This design was run with modified .lib files in place of the original ASAP7 PDK's. Gate delays, capacitances and power were changed (see the excerpt below), so these are not the results of the original ASAP7. The PDK's .lef, .gds and wire RC files are unchanged.

===== src/rtl/stream_byte_packer.sv =====
// stream_byte_packer: packs RATIO narrow valid/ready beats of IN_W bits into
// one wide output word. A beat flagged s_last closes the word early; unused
// upper lanes are zero and m_count gives the number of valid lanes.
// A single output register lets a completing beat load while the previous
// word drains, so throughput is one beat per cycle while m_ready is high.
// Optional feature macro: STREAM_PACKER_KEEP_EN adds the registered m_keep
// lane mask (bit i set when i < m_count).
module stream_byte_packer #(
  parameter int IN_W  = 8,
  parameter int RATIO = 4,
  parameter int CNT_W = $clog2(RATIO + 1)
) (
  input  logic                    clk,
  input  logic                    reset,
  input  logic                    flush_in,
  input  logic                    s_valid,
  output logic                    s_ready,
  input  logic [IN_W-1:0]         s_data,
  input  logic                    s_last,
  output logic                    m_valid,
  input  logic                    m_ready,
  output logic [IN_W*RATIO-1:0]   m_data,
  output logic                    m_last,
  output logic [CNT_W-1:0]        m_count
`ifdef STREAM_PACKER_KEEP_EN
  ,
  output logic [RATIO-1:0]        m_keep
`endif
);

  localparam int IDX_W = $clog2(RATIO);
  localparam int W     = IN_W * RATIO;

  logic [W-1:0]     acc;
  logic [IDX_W-1:0] idx;
  logic             out_full;
  logic             s_fire;
  logic             completing;
  logic [W-1:0]     merged;

  // Ready depends only on the output register and m_ready, never on s_valid.
  assign s_ready    = !out_full || m_ready;
  assign m_valid    = out_full;
  assign s_fire     = s_valid && s_ready && !flush_in;
  assign completing = s_last || (idx == IDX_W'(RATIO - 1));

  // Accumulator with the current beat dropped into lane idx; lanes above idx
  // are already zero because acc clears on every completed word.
  always_comb begin
    merged = acc;
    merged[idx*IN_W +: IN_W] = s_data;
  end

  // Lane accumulation, output word load/drain, flush and reset.
  always_ff @(posedge clk) begin
    if (reset) begin
      acc      <= '0;
      idx      <= '0;
      out_full <= 1'b0;
      m_data   <= '0;
      m_last   <= 1'b0;
      m_count  <= '0;
    end else if (flush_in) begin
      acc      <= '0;
      idx      <= '0;
      out_full <= 1'b0;
    end else begin
      if (out_full && m_ready) begin
        out_full <= 1'b0;
      end
      if (s_fire) begin
        if (completing) begin
          out_full <= 1'b1;
          m_data   <= merged;
          m_last   <= s_last;
          m_count  <= CNT_W'(idx) + CNT_W'(1);
          acc      <= '0;
          idx      <= '0;
        end else begin
          acc      <= merged;
          idx      <= idx + IDX_W'(1);
        end
      end
    end
  end

`ifdef STREAM_PACKER_KEEP_EN
  logic [RATIO-1:0] keep_next;

  // Lane mask for the word being loaded: lanes 0..idx are valid.
  always_comb begin
    keep_next = '0;
    for (int i = 0; i < RATIO; i++) begin
      keep_next[i] = (i <= int'(idx));
    end
  end

  // Keep mask registered alongside the word so it tracks m_count.
  always_ff @(posedge clk) begin
    if (reset) begin
      m_keep <= '0;
    end else if (!flush_in && s_fire && completing) begin
      m_keep <= keep_next;
    end
  end
`endif

endmodule


===== config.mk =====
export PLATFORM = asap7
export DESIGN_NAME = stream_byte_packer
export DESIGN_NICKNAME = d
export VERILOG_FILES = /design/src/rtl/stream_byte_packer.sv
export SDC_FILE = /design/constraint.sdc
export NUM_CORES = 1
export LEC_CHECK = 0
export BUFFER_PORTS_ARGS = -buffer_cell BUFx2_ASAP7_75t_R
export CAP_MARGIN = 20
export CORE_ASPECT_RATIO = 0.75
export CORE_MARGIN = 1.2
export CORE_UTILIZATION = 44
export CORNER = TC
export CTS_CLUSTER_DIAMETER = 40
export DETAILED_ROUTE_END_ITERATION = 16
export PLACE_DENSITY = 0.71
export SLEW_MARGIN = 20
export SYNTH_ARGS = -nofsm -noshare
export SYNTH_HDL_FRONTEND = slang
export SYNTH_SLANG_ARGS = --single-unit
export TC_NLDM_LIB_FILES = /design/modified/asap7sc7p5t_AO_RVT_TT_nldm_211120.lib /design/modified/asap7sc7p5t_INVBUF_RVT_TT_nldm_220122.lib /design/modified/asap7sc7p5t_OA_RVT_TT_nldm_211120.lib /design/modified/asap7sc7p5t_SIMPLE_RVT_TT_nldm_211120.lib /design/modified/asap7sc7p5t_SEQ_RVT_TT_nldm_220123.lib

===== constraint.sdc =====
# times in ps, capacitances in fF
create_clock -name clk -period 420 [get_ports clk]
set_clock_uncertainty 10 [all_clocks]
set_input_delay 84 -clock clk [delete_from_list [all_inputs] [get_ports clk]]
set_output_delay 84 -clock clk [all_outputs]
set_load 10 [all_outputs]

===== asap7_excerpts/config.mk =====
# From asap7/config.mk (excerpt)
# A value set with ?= is a default, which the design's own settings replace.
export DONT_USE_CELLS          = *x1p*_ASAP7* *xp*_ASAP7*
export DONT_USE_CELLS          += SDF* ICG*
export IO_PLACER_H             ?= M4
export IO_PLACER_V             ?= M5
export PLACE_DENSITY ?= 0.60
export MIN_ROUTING_LAYER       ?= M2
export MIN_CLK_ROUTING_LAYER   ?= M4
export MAX_ROUTING_LAYER       ?= M7

===== asap7_excerpts/tech.lef =====
# From asap7/lef/asap7_tech_1x_201209.lef (excerpt)
LAYER M2
  TYPE ROUTING ;
  DIRECTION HORIZONTAL ;
  WIDTH 0.018 ;
  PITCH 0.045 0.036 ;
END M2
LAYER M3
  TYPE ROUTING ;
  DIRECTION VERTICAL ;
  PITCH 0.036 ;
  WIDTH 0.018 ;
END M3
LAYER M4
  TYPE ROUTING ;
  DIRECTION HORIZONTAL ;
  PITCH 0.048 ;
  WIDTH 0.024 ;
END M4
LAYER M5
  TYPE ROUTING ;
  DIRECTION VERTICAL ;
  PITCH 0.048 ;
  WIDTH 0.024 ;
END M5
LAYER M6
  TYPE ROUTING ;
  DIRECTION HORIZONTAL ;
  PITCH 0.064 ;
  WIDTH 0.032 ;
END M6
LAYER M7
  TYPE ROUTING ;
  DIRECTION VERTICAL ;
  PITCH 0.064 ;
  WIDTH 0.032 ;
  TYPE ROUTING ;
  DIRECTION VERTICAL ;
END M7
# From asap7/lef/asap7sc7p5t_28_R_1x_220121a.lef (excerpt)
SITE asap7sc7p5t
  CLASS CORE ;
  SIZE 0.054 BY 0.270 ;
END asap7sc7p5t

===== asap7_excerpts/setRC.tcl =====
# From asap7/setRC.tcl (excerpt)
# Resistance in kohm and capacitance in fF, per um of wire. Final timing uses extracted values instead.
set_layer_rc -layer M2 -resistance 4.62311E-02 -capacitance 1.84542E-01
set_layer_rc -layer M3 -resistance 3.63251E-02 -capacitance 1.53955E-01
set_layer_rc -layer M4 -resistance 2.03083E-02 -capacitance 1.89434E-01
set_layer_rc -layer M5 -resistance 1.93005E-02 -capacitance 1.71593E-01
set_layer_rc -layer M6 -resistance 1.18619E-02 -capacitance 1.76146E-01
set_layer_rc -layer M7 -resistance 1.25311E-02 -capacitance 1.47030E-01
set_wire_rc -signal -resistance 3.23151E-02 -capacitance 1.73323E-01
set_wire_rc -clock -resistance 5.13971E-02 -capacitance 1.44549E-01

===== asap7_excerpts/modified/cells.lib =====
/* modified .lib (not the original values) */
/* Excerpt of the modified library that the flow read. It holds, for a selection of cell families,
   the type with the most total area after synthesis. Some cells of the worst setup path after
   layout are included. Some of that path's arcs have their delay table, with only the index points
   near the path's slews and loads. Where several tables fit an arc's edges, the slowest sets its
   delay; tables that set no delay on this path are left out. The other tables are samples, cut to
   their first index points. All files have the units and conditions of the first. Other cells,
   attributes and tables are omitted. */
/* /design/modified/asap7sc7p5t_AO_RVT_TT_nldm_211120.lib (modified) */
library (asap7sc7p5t_AO_RVT_TT_nldm_211120) {
  delay_model : table_lookup;
  capacitive_load_unit (1,ff);
  leakage_power_unit : "1pW";
  time_unit : "1ps";
  voltage_unit : "1V";
  nom_voltage : 0.7;
  lu_table_template (delay_template_7x7_x1) {
    variable_1 : input_net_transition;
    variable_2 : total_output_net_capacitance;
  }
  power_lut_template (power_template_7x7_x1) {
    variable_1 : input_transition_time;
    variable_2 : total_output_net_capacitance;
  }
  cell (AOI211x1_ASAP7_75t_R) {
    area : 0.17496;
    leakage_power () {
      value : 67.4017;
    }
    pin (Y) {
      direction : output;
      function : "(!A1 * !B * !C) + (!A2 * !B * !C)";
      timing () {
        related_pin : "B";
        timing_sense : negative_unate;
        timing_type : combinational;
        when : "(!A1 * A2 * !C)";
        cell_rise (delay_template_7x7_x1) {
          index_1 ("10, 20");
          index_2 ("0.72, 1.44");
          values ( \
            "12.9267, 16.8114", \
            "15.1905, 19.1186" \
          );
        }
      }
      internal_power () {
        related_pin : "C";
        when : "(!A1 * !A2 * !B)";
        rise_power (power_template_7x7_x1) {
          index_1 ("5, 10, 20");
          index_2 ("0.72, 1.44, 2.88");
          values ( \
            "0.327794, 0.332096, 0.335858", \
            "0.319777, 0.323929, 0.3302", \
            "0.313142, 0.31762, 0.319992" \
          );
        }
      }
    }
    pin (A1) {
      direction : input;
      capacitance : 1.11704;
      rise_capacitance : 1.10617;
      fall_capacitance : 1.11704;
    }
    pin (A2) {
      direction : input;
      capacitance : 1.23088;
      rise_capacitance : 1.20941;
      fall_capacitance : 1.23088;
    }
    pin (B) {
      direction : input;
      capacitance : 1.19771;
      rise_capacitance : 1.17907;
      fall_capacitance : 1.19771;
    }
    pin (C) {
      direction : input;
      capacitance : 1.3113;
      rise_capacitance : 1.3113;
      fall_capacitance : 1.31037;
    }
  }
}
/* /design/modified/asap7sc7p5t_INVBUF_RVT_TT_nldm_220122.lib (modified) */
library (asap7sc7p5t_INVBUF_RVT_TT_nldm_211120) {
  lu_table_template (delay_template_7x7_x1) {
    variable_1 : input_net_transition;
    variable_2 : total_output_net_capacitance;
  }
  cell (BUFx2_ASAP7_75t_R) {
    area : 0.0729;
    leakage_power () {
      value : 98.2267;
    }
    pin (Y) {
      direction : output;
      function : "A";
    }
    pin (A) {
      direction : input;
      capacitance : 0.806761;
      rise_capacitance : 0.806761;
      fall_capacitance : 0.806687;
    }
  }
  cell (BUFx3_ASAP7_75t_R) {
    area : 0.08748;
    pin (Y) {
      direction : output;
      function : "A";
      timing () {
        related_pin : "A";
        timing_sense : positive_unate;
        timing_type : combinational;
        cell_rise (delay_template_7x7_x1) {
          index_1 ("40, 80, 160");
          index_2 ("11.52, 23.04, 46.08");
          values ( \
            "37.412, 51.6882, 79.9569", \
            "44.1403, 58.4431, 86.7767", \
            "53.2766, 67.5302, 95.9639" \
          );
        }
      }
    }
    pin (A) {
      direction : input;
      capacitance : 0.950681;
      rise_capacitance : 0.950681;
      fall_capacitance : 0.950645;
    }
  }
  cell (INVx1_ASAP7_75t_R) {
    area : 0.04374;
    leakage_power () {
      value : 25.0678;
    }
    pin (Y) {
      direction : output;
      function : "!A";
      timing () {
        related_pin : "A";
        timing_sense : negative_unate;
        timing_type : combinational;
        cell_fall (delay_template_7x7_x1) {
          index_1 ("80, 160");
          index_2 ("5.76, 11.52");
          values ( \
            "50.9139, 73.4791", \
            "68.8266, 99.4995" \
          );
        }
      }
    }
    pin (A) {
      direction : input;
      capacitance : 0.830704;
      rise_capacitance : 0.830704;
      fall_capacitance : 0.830327;
    }
  }
}
/* /design/modified/asap7sc7p5t_OA_RVT_TT_nldm_211120.lib (modified) */
library (asap7sc7p5t_OA_RVT_TT_nldm_211120) {
  lu_table_template (delay_template_7x7_x1) {
    variable_1 : input_net_transition;
    variable_2 : total_output_net_capacitance;
  }
  cell (OA22x2_ASAP7_75t_R) {
    area : 0.1458;
    leakage_power () {
      value : 124.041;
    }
    pin (Y) {
      direction : output;
      function : "(A1 * B1) + (A1 * B2) + (A2 * B1) + (A2 * B2)";
      timing () {
        related_pin : "A1";
        timing_sense : positive_unate;
        timing_type : combinational;
        cell_rise (delay_template_7x7_x1) {
          index_1 ("5, 10, 20");
          index_2 ("1.44, 2.88");
          values ( \
            "24.9451, 29.135", \
            "26.6391, 30.8154", \
            "30.4602, 34.6258" \
          );
        }
      }
    }
    pin (A1) {
      direction : input;
      capacitance : 0.53629;
      rise_capacitance : 0.529765;
      fall_capacitance : 0.53629;
    }
    pin (A2) {
      direction : input;
      capacitance : 0.574146;
      rise_capacitance : 0.574146;
      fall_capacitance : 0.573571;
    }
    pin (B1) {
      direction : input;
      capacitance : 0.490149;
      rise_capacitance : 0.490071;
      fall_capacitance : 0.490149;
    }
    pin (B2) {
      direction : input;
      capacitance : 0.543566;
      rise_capacitance : 0.543566;
      fall_capacitance : 0.536904;
    }
  }
}
/* /design/modified/asap7sc7p5t_SIMPLE_RVT_TT_nldm_211120.lib (modified) */
library (asap7sc7p5t_SIMPLE_RVT_TT_nldm_211120) {
  lu_table_template (delay_template_7x7_x1) {
    variable_1 : input_net_transition;
    variable_2 : total_output_net_capacitance;
  }
  power_lut_template (power_template_7x7_x1) {
    variable_1 : input_transition_time;
    variable_2 : total_output_net_capacitance;
  }
  cell (AND4x1_ASAP7_75t_R) {
    area : 0.10206;
    leakage_power () {
      value : 64.4895;
    }
    pin (Y) {
      direction : output;
      function : "(A * B * C * D)";
      timing () {
        related_pin : "D";
        timing_sense : positive_unate;
        timing_type : combinational;
        cell_fall (delay_template_7x7_x1) {
          index_1 ("10, 20, 40");
          index_2 ("0.72, 1.44");
          values ( \
            "25.7316, 29.7381", \
            "31.0574, 34.9971", \
            "39.6607, 43.7553" \
          );
        }
      }
      internal_power () {
        related_pin : "D";
        rise_power (power_template_7x7_x1) {
          index_1 ("5, 10");
          index_2 ("0.72, 1.44, 2.88");
          values ( \
            "0.0889411, 0.0920902, 0.0962048", \
            "0.0861311, 0.0891923, 0.0932381" \
          );
        }
      }
    }
    pin (A) {
      direction : input;
      capacitance : 0.59462;
      rise_capacitance : 0.593463;
      fall_capacitance : 0.59462;
    }
    pin (B) {
      direction : input;
      capacitance : 0.552521;
      rise_capacitance : 0.552521;
      fall_capacitance : 0.541169;
    }
    pin (C) {
      direction : input;
      capacitance : 0.549304;
      rise_capacitance : 0.549304;
      fall_capacitance : 0.53609;
    }
    pin (D) {
      direction : input;
      capacitance : 0.567779;
      rise_capacitance : 0.567779;
      fall_capacitance : 0.554802;
    }
  }
  cell (NAND2x1_ASAP7_75t_R) {
    area : 0.08748;
    leakage_power () {
      value : 43.793;
    }
    pin (Y) {
      direction : output;
      function : "(!A) + (!B)";
      timing () {
        related_pin : "A";
        timing_sense : negative_unate;
        timing_type : combinational;
        cell_rise (delay_template_7x7_x1) {
          index_1 ("5, 10");
          index_2 ("0.72, 1.44");
          values ( \
            "9.6507, 12.4074", \
            "11.246, 14.0932" \
          );
        }
      }
    }
    pin (A) {
      direction : input;
      capacitance : 1.0595;
      rise_capacitance : 1.0595;
      fall_capacitance : 1.02075;
    }
    pin (B) {
      direction : input;
      capacitance : 1.05965;
      rise_capacitance : 1.05806;
      fall_capacitance : 1.05965;
    }
  }
  cell (NOR2x1_ASAP7_75t_R) {
    area : 0.08748;
    leakage_power () {
      value : 63.1884;
    }
    pin (Y) {
      direction : output;
      function : "(!A * !B)";
      timing () {
        related_pin : "A";
        timing_sense : negative_unate;
        timing_type : combinational;
        cell_rise (delay_template_7x7_x1) {
          index_1 ("5, 10");
          index_2 ("0.72, 1.44");
          values ( \
            "10.3507, 13.4797", \
            "12.0276, 15.1813" \
          );
        }
      }
    }
    pin (A) {
      direction : input;
      capacitance : 1.0314;
      rise_capacitance : 0.992655;
      fall_capacitance : 1.0314;
    }
    pin (B) {
      direction : input;
      capacitance : 1.0477;
      rise_capacitance : 1.0477;
      fall_capacitance : 1.04515;
    }
  }
  cell (OR2x2_ASAP7_75t_R) {
    area : 0.08748;
    leakage_power () {
      value : 91.6135;
    }
    pin (Y) {
      direction : output;
      function : "(A) + (B)";
    }
    pin (A) {
      direction : input;
      capacitance : 0.628329;
      rise_capacitance : 0.614368;
      fall_capacitance : 0.628329;
    }
    pin (B) {
      direction : input;
      capacitance : 0.645747;
      rise_capacitance : 0.645747;
      fall_capacitance : 0.644253;
    }
  }
  cell (OR3x1_ASAP7_75t_R) {
    area : 0.08748;
    pin (Y) {
      direction : output;
      function : "(A) + (B) + (C)";
      timing () {
        related_pin : "A";
        timing_sense : positive_unate;
        timing_type : combinational;
        cell_fall (delay_template_7x7_x1) {
          index_1 ("80, 160");
          index_2 ("0.72, 1.44, 2.88");
          values ( \
            "73.6037, 79.9877, 90.4371", \
            "93.5826, 100.387, 111.155" \
          );
        }
      }
    }
    pin (A) {
      direction : input;
      capacitance : 0.733471;
      rise_capacitance : 0.733471;
      fall_capacitance : 0.730871;
    }
    pin (B) {
      direction : input;
      capacitance : 0.685797;
      rise_capacitance : 0.671761;
      fall_capacitance : 0.685797;
    }
    pin (C) {
      direction : input;
      capacitance : 0.686152;
      rise_capacitance : 0.670807;
      fall_capacitance : 0.686152;
    }
  }
  cell (XNOR2x2_ASAP7_75t_R) {
    area : 0.16038;
    leakage_power () {
      value : 177.403;
    }
    pin (Y) {
      direction : output;
      function : "(A * B) + (!A * !B)";
      timing () {
        related_pin : "A";
        timing_sense : positive_unate;
        timing_type : combinational;
        when : "B";
        cell_rise (delay_template_7x7_x1) {
          index_1 ("5, 10, 20");
          index_2 ("1.44, 2.88, 5.76");
          values ( \
            "30.6114, 35.7775, 44.6494", \
            "32.2254, 37.3909, 46.2645", \
            "35.3681, 40.5164, 49.357" \
          );
        }
      }
    }
    pin (A) {
      direction : input;
      capacitance : 1.21582;
      rise_capacitance : 1.21049;
      fall_capacitance : 1.21582;
    }
    pin (B) {
      direction : input;
      capacitance : 1.17544;
      rise_capacitance : 1.17544;
      fall_capacitance : 1.04471;
    }
  }
}
/* /design/modified/asap7sc7p5t_SEQ_RVT_TT_nldm_220123.lib (modified) */
library (asap7sc7p5t_SEQ_RVT_TT_nldm_220123) {
  lu_table_template (delay_template_7x7) {
    variable_1 : input_net_transition;
    variable_2 : total_output_net_capacitance;
  }
  power_lut_template (passive_power_template_7x1) {
    variable_1 : input_transition_time;
  }
  cell (DFFHQNx1_ASAP7_75t_R) {
    area : 0.2916;
    leakage_power () {
      value : 195.276;
    }
    pin (QN) {
      direction : output;
      function : "IQN";
    }
    pin (CLK) {
      direction : input;
      capacitance : 0.607662;
      rise_capacitance : 0.607318;
      fall_capacitance : 0.607662;
      internal_power () {
        when : "(!D * !QN)";
        fall_power (passive_power_template_7x1) {
          index_1 ("5, 10, 20");
          values ( \
            "0.814849, 0.809975, 0.801599" \
          );
        }
      }
    }
    pin (D) {
      direction : input;
      capacitance : 0.715292;
      rise_capacitance : 0.715292;
      fall_capacitance : 0.711304;
    }
    ff (IQN,IQNN) {
      clocked_on : "CLK";
      next_state : "!D";
    }
  }
  cell (DFFHQNx2_ASAP7_75t_R) {
    area : 0.30618;
    pin (QN) {
      direction : output;
      function : "IQN";
      timing () {
        related_pin : "CLK";
        timing_sense : non_unate;
        timing_type : rising_edge;
        cell_rise (delay_template_7x7) {
          index_1 ("20, 40, 80");
          index_2 ("2.88, 5.76");
          values ( \
            "104.335, 118.711", \
            "113.061, 127.446", \
            "125.189, 139.573" \
          );
        }
      }
    }
    pin (CLK) {
      direction : input;
      capacitance : 0.60782;
      rise_capacitance : 0.60782;
      fall_capacitance : 0.60738;
    }
    pin (D) {
      direction : input;
      capacitance : 0.715557;
      rise_capacitance : 0.715557;
      fall_capacitance : 0.711519;
    }
    ff (IQN,IQNN) {
      clocked_on : "CLK";
      next_state : "!D";
    }
  }
}

# results with the modified .lib
Cells and area after synthesis, for the excerpt's cell types
- instances and area (cell ; count ; area of all instances (um^2)):
    DFFHQNx1 ; 71 ; 20.704
    AOI211x1 ; 33 ; 5.774
    AND4x1 ; 24 ; 2.449
    OR2x2 ; 26 ; 2.274
    INVx1 ; 49 ; 2.143
    BUFx2 ; 27 ; 1.968
    OR3x1 ; 18 ; 1.575
    NOR2x1 ; 14 ; 1.225
    OA22x2 ; 8 ; 1.166
    NAND2x1 ; 13 ; 1.137
    BUFx3 ; 6 ; 0.525
    XNOR2x2 ; 1 ; 0.160
    other types (9) ; 92 ; 9.317
    total ; 382 ; 50.418

Slew, load and delay along the final worst setup path
Loads are pin plus wire capacitance. Wire resistance can move a delay away from a plain table lookup.
- path kind: register to register
- clock arrival at the launching flip-flop: 63.3 ps
- arc by arc (cell ; pins ; edges ; input wire delay (ps) ; input slew (ps) ; load (fF) ; cell delay (ps)):
    DFFHQNx2 ; CLK to QN ; rise to rise ; 0.0 ; 24.5 ; 3.06 ; 107.1
    BUFx3 ; A to Y ; rise to rise ; 0.3 ; 47.5 ; 26.45 ; 53.7
    INVx1 ; A to Y ; rise to fall ; 6.9 ; 84.6 ; 8.50 ; 62.6
    OR3x1 ; A to Y ; fall to fall ; 0.7 ; 81.7 ; 1.68 ; 82.1
    AND4x1 ; D to Y ; fall to fall ; 0.1 ; 34.3 ; 1.42 ; 41.1
    AOI211x1 ; B to Y ; fall to rise ; 0.1 ; 19.8 ; 0.79 ; 15.5
- arrival time: 433.5 ps
- data required time: 448.6 ps
- path slack: 15.1 ps

# results with the modified .lib
==> impl_results.md <==
- Run status: finished, final reports clean
- Instance count along the most critical hold path: 3
- Setup_tns: 0 ps
- Gate Count Post-Synth: 382
- Unrepaired setup endpoints after global routing: false
- Register area: 20.7 um^2
- Data arrival time of the critical path: 434 ps
- Number of filler cells placed in the layout: 554
- Clock slew at reported path FFs: 25 ps
- Register area share after synthesis: approximately 41%
- Critical Setup Path Class: reg2reg
- Overall overflow remaining after global route: 0
- Number of maximum-capacitance constraint violations: 0
- Largest fanout on the critical path: 28
- Final HPWL from detailed placement: 677 um
- Relative area change from synthesis to final layout: 12.4%
- Share of cells above drive strength 1: between 30% and 40%
- Top cells by area in the synthesized netlist: DFFHQNx1_ASAP7_75t_R 41%, AOI211x1_ASAP7_75t_R 11%, AO21x1_ASAP7_75t_R 7.5%
- Fin nets: 439
- Most frequent cells in the layout: 69 x DFFHQNx1_ASAP7_75t_R, 53 x BUFx2_ASAP7_75t_R, 49 x INVx1_ASAP7_75t_R
- Category of the worst setup path capture point: flop
- Final count of pins violating max slew: 0
- Site Rows: 33
- Net count after synthesis: around 400
- Worst-skew pair later-pin latency: around 63 ps
- Most common cell after layout, fill and taps aside: DFFHQNx1_ASAP7_75t_R
- Final count of hold timing violations: 0
- Starting density of the core: 46.0%
- Worst Path Required: 449 ps
- Cell chosen for the clock root: BUFx4_ASAP7_75t_R
- Critical path launch point type: flop
- Max IR drop VDD: about 0.0018 V
- Width of the chip: 14.8 um
- Router iterations before antenna repair: 3
- Area of the multi-input gates: 24.9 um^2
- Headroom to the max-slew limit: ~47%
- Leak pwr: around 36 nW
- Hold buffer count at CTS: 0
- Number of remaining DRC errors: 0
- Number of routed nets with antenna violations: 0
- Total number of yosys warnings: 1
- Fraction of synthesized cell area taken by the top area cell type: between 40 and 50%
- WL final: 1000 um
- Clock tree from TritonCTS: built
- Number of primary I/O pins: between 50 and 60
- Number of vias per cell: 7.00
- Number of design-rule violations left by the first detailed-router iteration: 57
- Minimum period implied by the final worst setup slack: 405 ps
- Post-CTS setup buffer count: 0
- First-pass GRT wire length: 1610 um
- Number of failing setup endpoints in the final timing report: 0
- CTS HTree Levels: 3
- Die outline area: 172 um^2
- TritonCTS Buffers: 9
- Gpl congestion: 0.543
- Mean cell area of the mapped netlist: 0.132 um^2
- Area leader, netlist: DFFHQNx1_ASAP7_75t_R
- Crit share post-route: ~96%
- Cells on worst reg2reg path: 5
- Number of global-route vias before repair: around 3300
- Maximum root-to-sink buffer count: 2
- Area of the mapped netlist: about 50 um^2
- Area of the core: 110 um^2
- Number of inserted diodes: 0
- Die outline height: 11.7 um
- Slew of the pin with the lowest slew margin: 169 ps
- Flip-flop and latch count after synthesis: 71
- Detailed-route via count: 3470
- Sinks on Clock Net: 71
- Count of port buffers added during placement: between 50 and 60
- Detail-routed net length per standard cell: 2.02 um
- Post-CTS resize count: 0
- Final design utilization: 51.7%
- Power density over the cells: 9090 mW/mm^2
- Highest Clock Rate: between 2000 and 2500 MHz
- HP Class: in2reg
- Overall global routing resource usage: between 7 and 8%
- Pin count of the biggest net entering global routing: 50
- Number of distinct library cells after synthesis: 21
==> worst paths after layout <==
check / startpoint / slack [ps] / endpoint
setup reg to reg: idx[0] / 15 / m_data[20]
hold / removal: s_last / 35 / m_count[2]
hold reg to reg: acc[24] / 77 / acc[24]
setup / recovery: idx[0] / 15 / m_data[20]
==> per-layer routing <==
metal	vias up	part of all wire (%)	track usage, %	wire length, um
M7	-	0	0	0
M1	1390	-	-	-
M6	0	0	0	0
M5	0	3.0	2.17	30
M3	177	45	13.0	447
M4	33	10	3.20	100
M2	1870	42	17.7	422
==> flip-flops by register name, indices dropped and copies added, names as in the netlist <==
register and flops:
acc 32, idx 2, m_count 3, m_data 32, m_last 1, m_valid 1
==> cells in the mapped netlist, drive strengths merged <==
master   n
AND4    24
XNOR2    1
OR3     18
OA22     8
AO21    43
INV     49
OR2     26
NOR3     1
DFFHQN  71
NAND2   13
AND3     9
AOI211  33
OA21    10
AOI21   21
OR5      1
BUF     34
AO221    1
NOR2    19
==> worst max-delay path: stages, from the launching register on <==
cell and delay (ps):
DFFHQNx2_ASAP7_75t_R 107, BUFx3_ASAP7_75t_R 54, INVx1_ASAP7_75t_R 63, OR3x1_ASAP7_75t_R 82, AND4x1_ASAP7_75t_R 41, AOI211x1_ASAP7_75t_R 16
==> layout make-up <==
class,count,area share [%]
tap,66,3.40
sequential,71,36.6
clock inverter,1,0.154
inverter,49,3.78
clock buffer,15,3.22
timing repair buffer,66,8.88
multi-input combinational,228,44.0
==> kinds of logic (layout without fill, tap and decap cells) <==
| logic type | after synthesis | count (layout) | share of synthesized area, % |
|---|---|---|---|
| xor gates and xnor gates | 1 | 1 | 0.318 |
| DFF | 71 | 71 | 41.1 |
| and+or+nand+nor | 111 | 111 | 20.7 |
| AOI/OAI and AO/OA | 116 | 116 | 28.4 |
| buffers and inverters | 83 | 131 | 9.49 |
==> through the flow <==
stage          setup WS [ps]  hold slack [ps]  instance area (um^2)  std cells  total power (W)
2_1_floorplan           42.5             73.4                  50.4        382         0.000362
3_3_place_gp            42.4             77.4                  54.8        480         0.000374
3_5_place_dp            37.1             77.2                  54.8        480         0.000374
4_1_cts                 22.4             33.6                  56.7        496         0.000517
5_1_grt                 6.90             30.1                  56.7        496         0.000526
6_report                15.1             35.1                  56.7        496         0.000515
==> power breakdown <==
| group | internal (W) | switching, W |
|---|---|---|
| combinational | 0.0000168 | 0.0000475 |
| clock | 0.0000665 | 0.0000870 |
| sequential | 0.000293 | 0.00000460 |
Note: power is estimated with default switching activity, not from simulation.
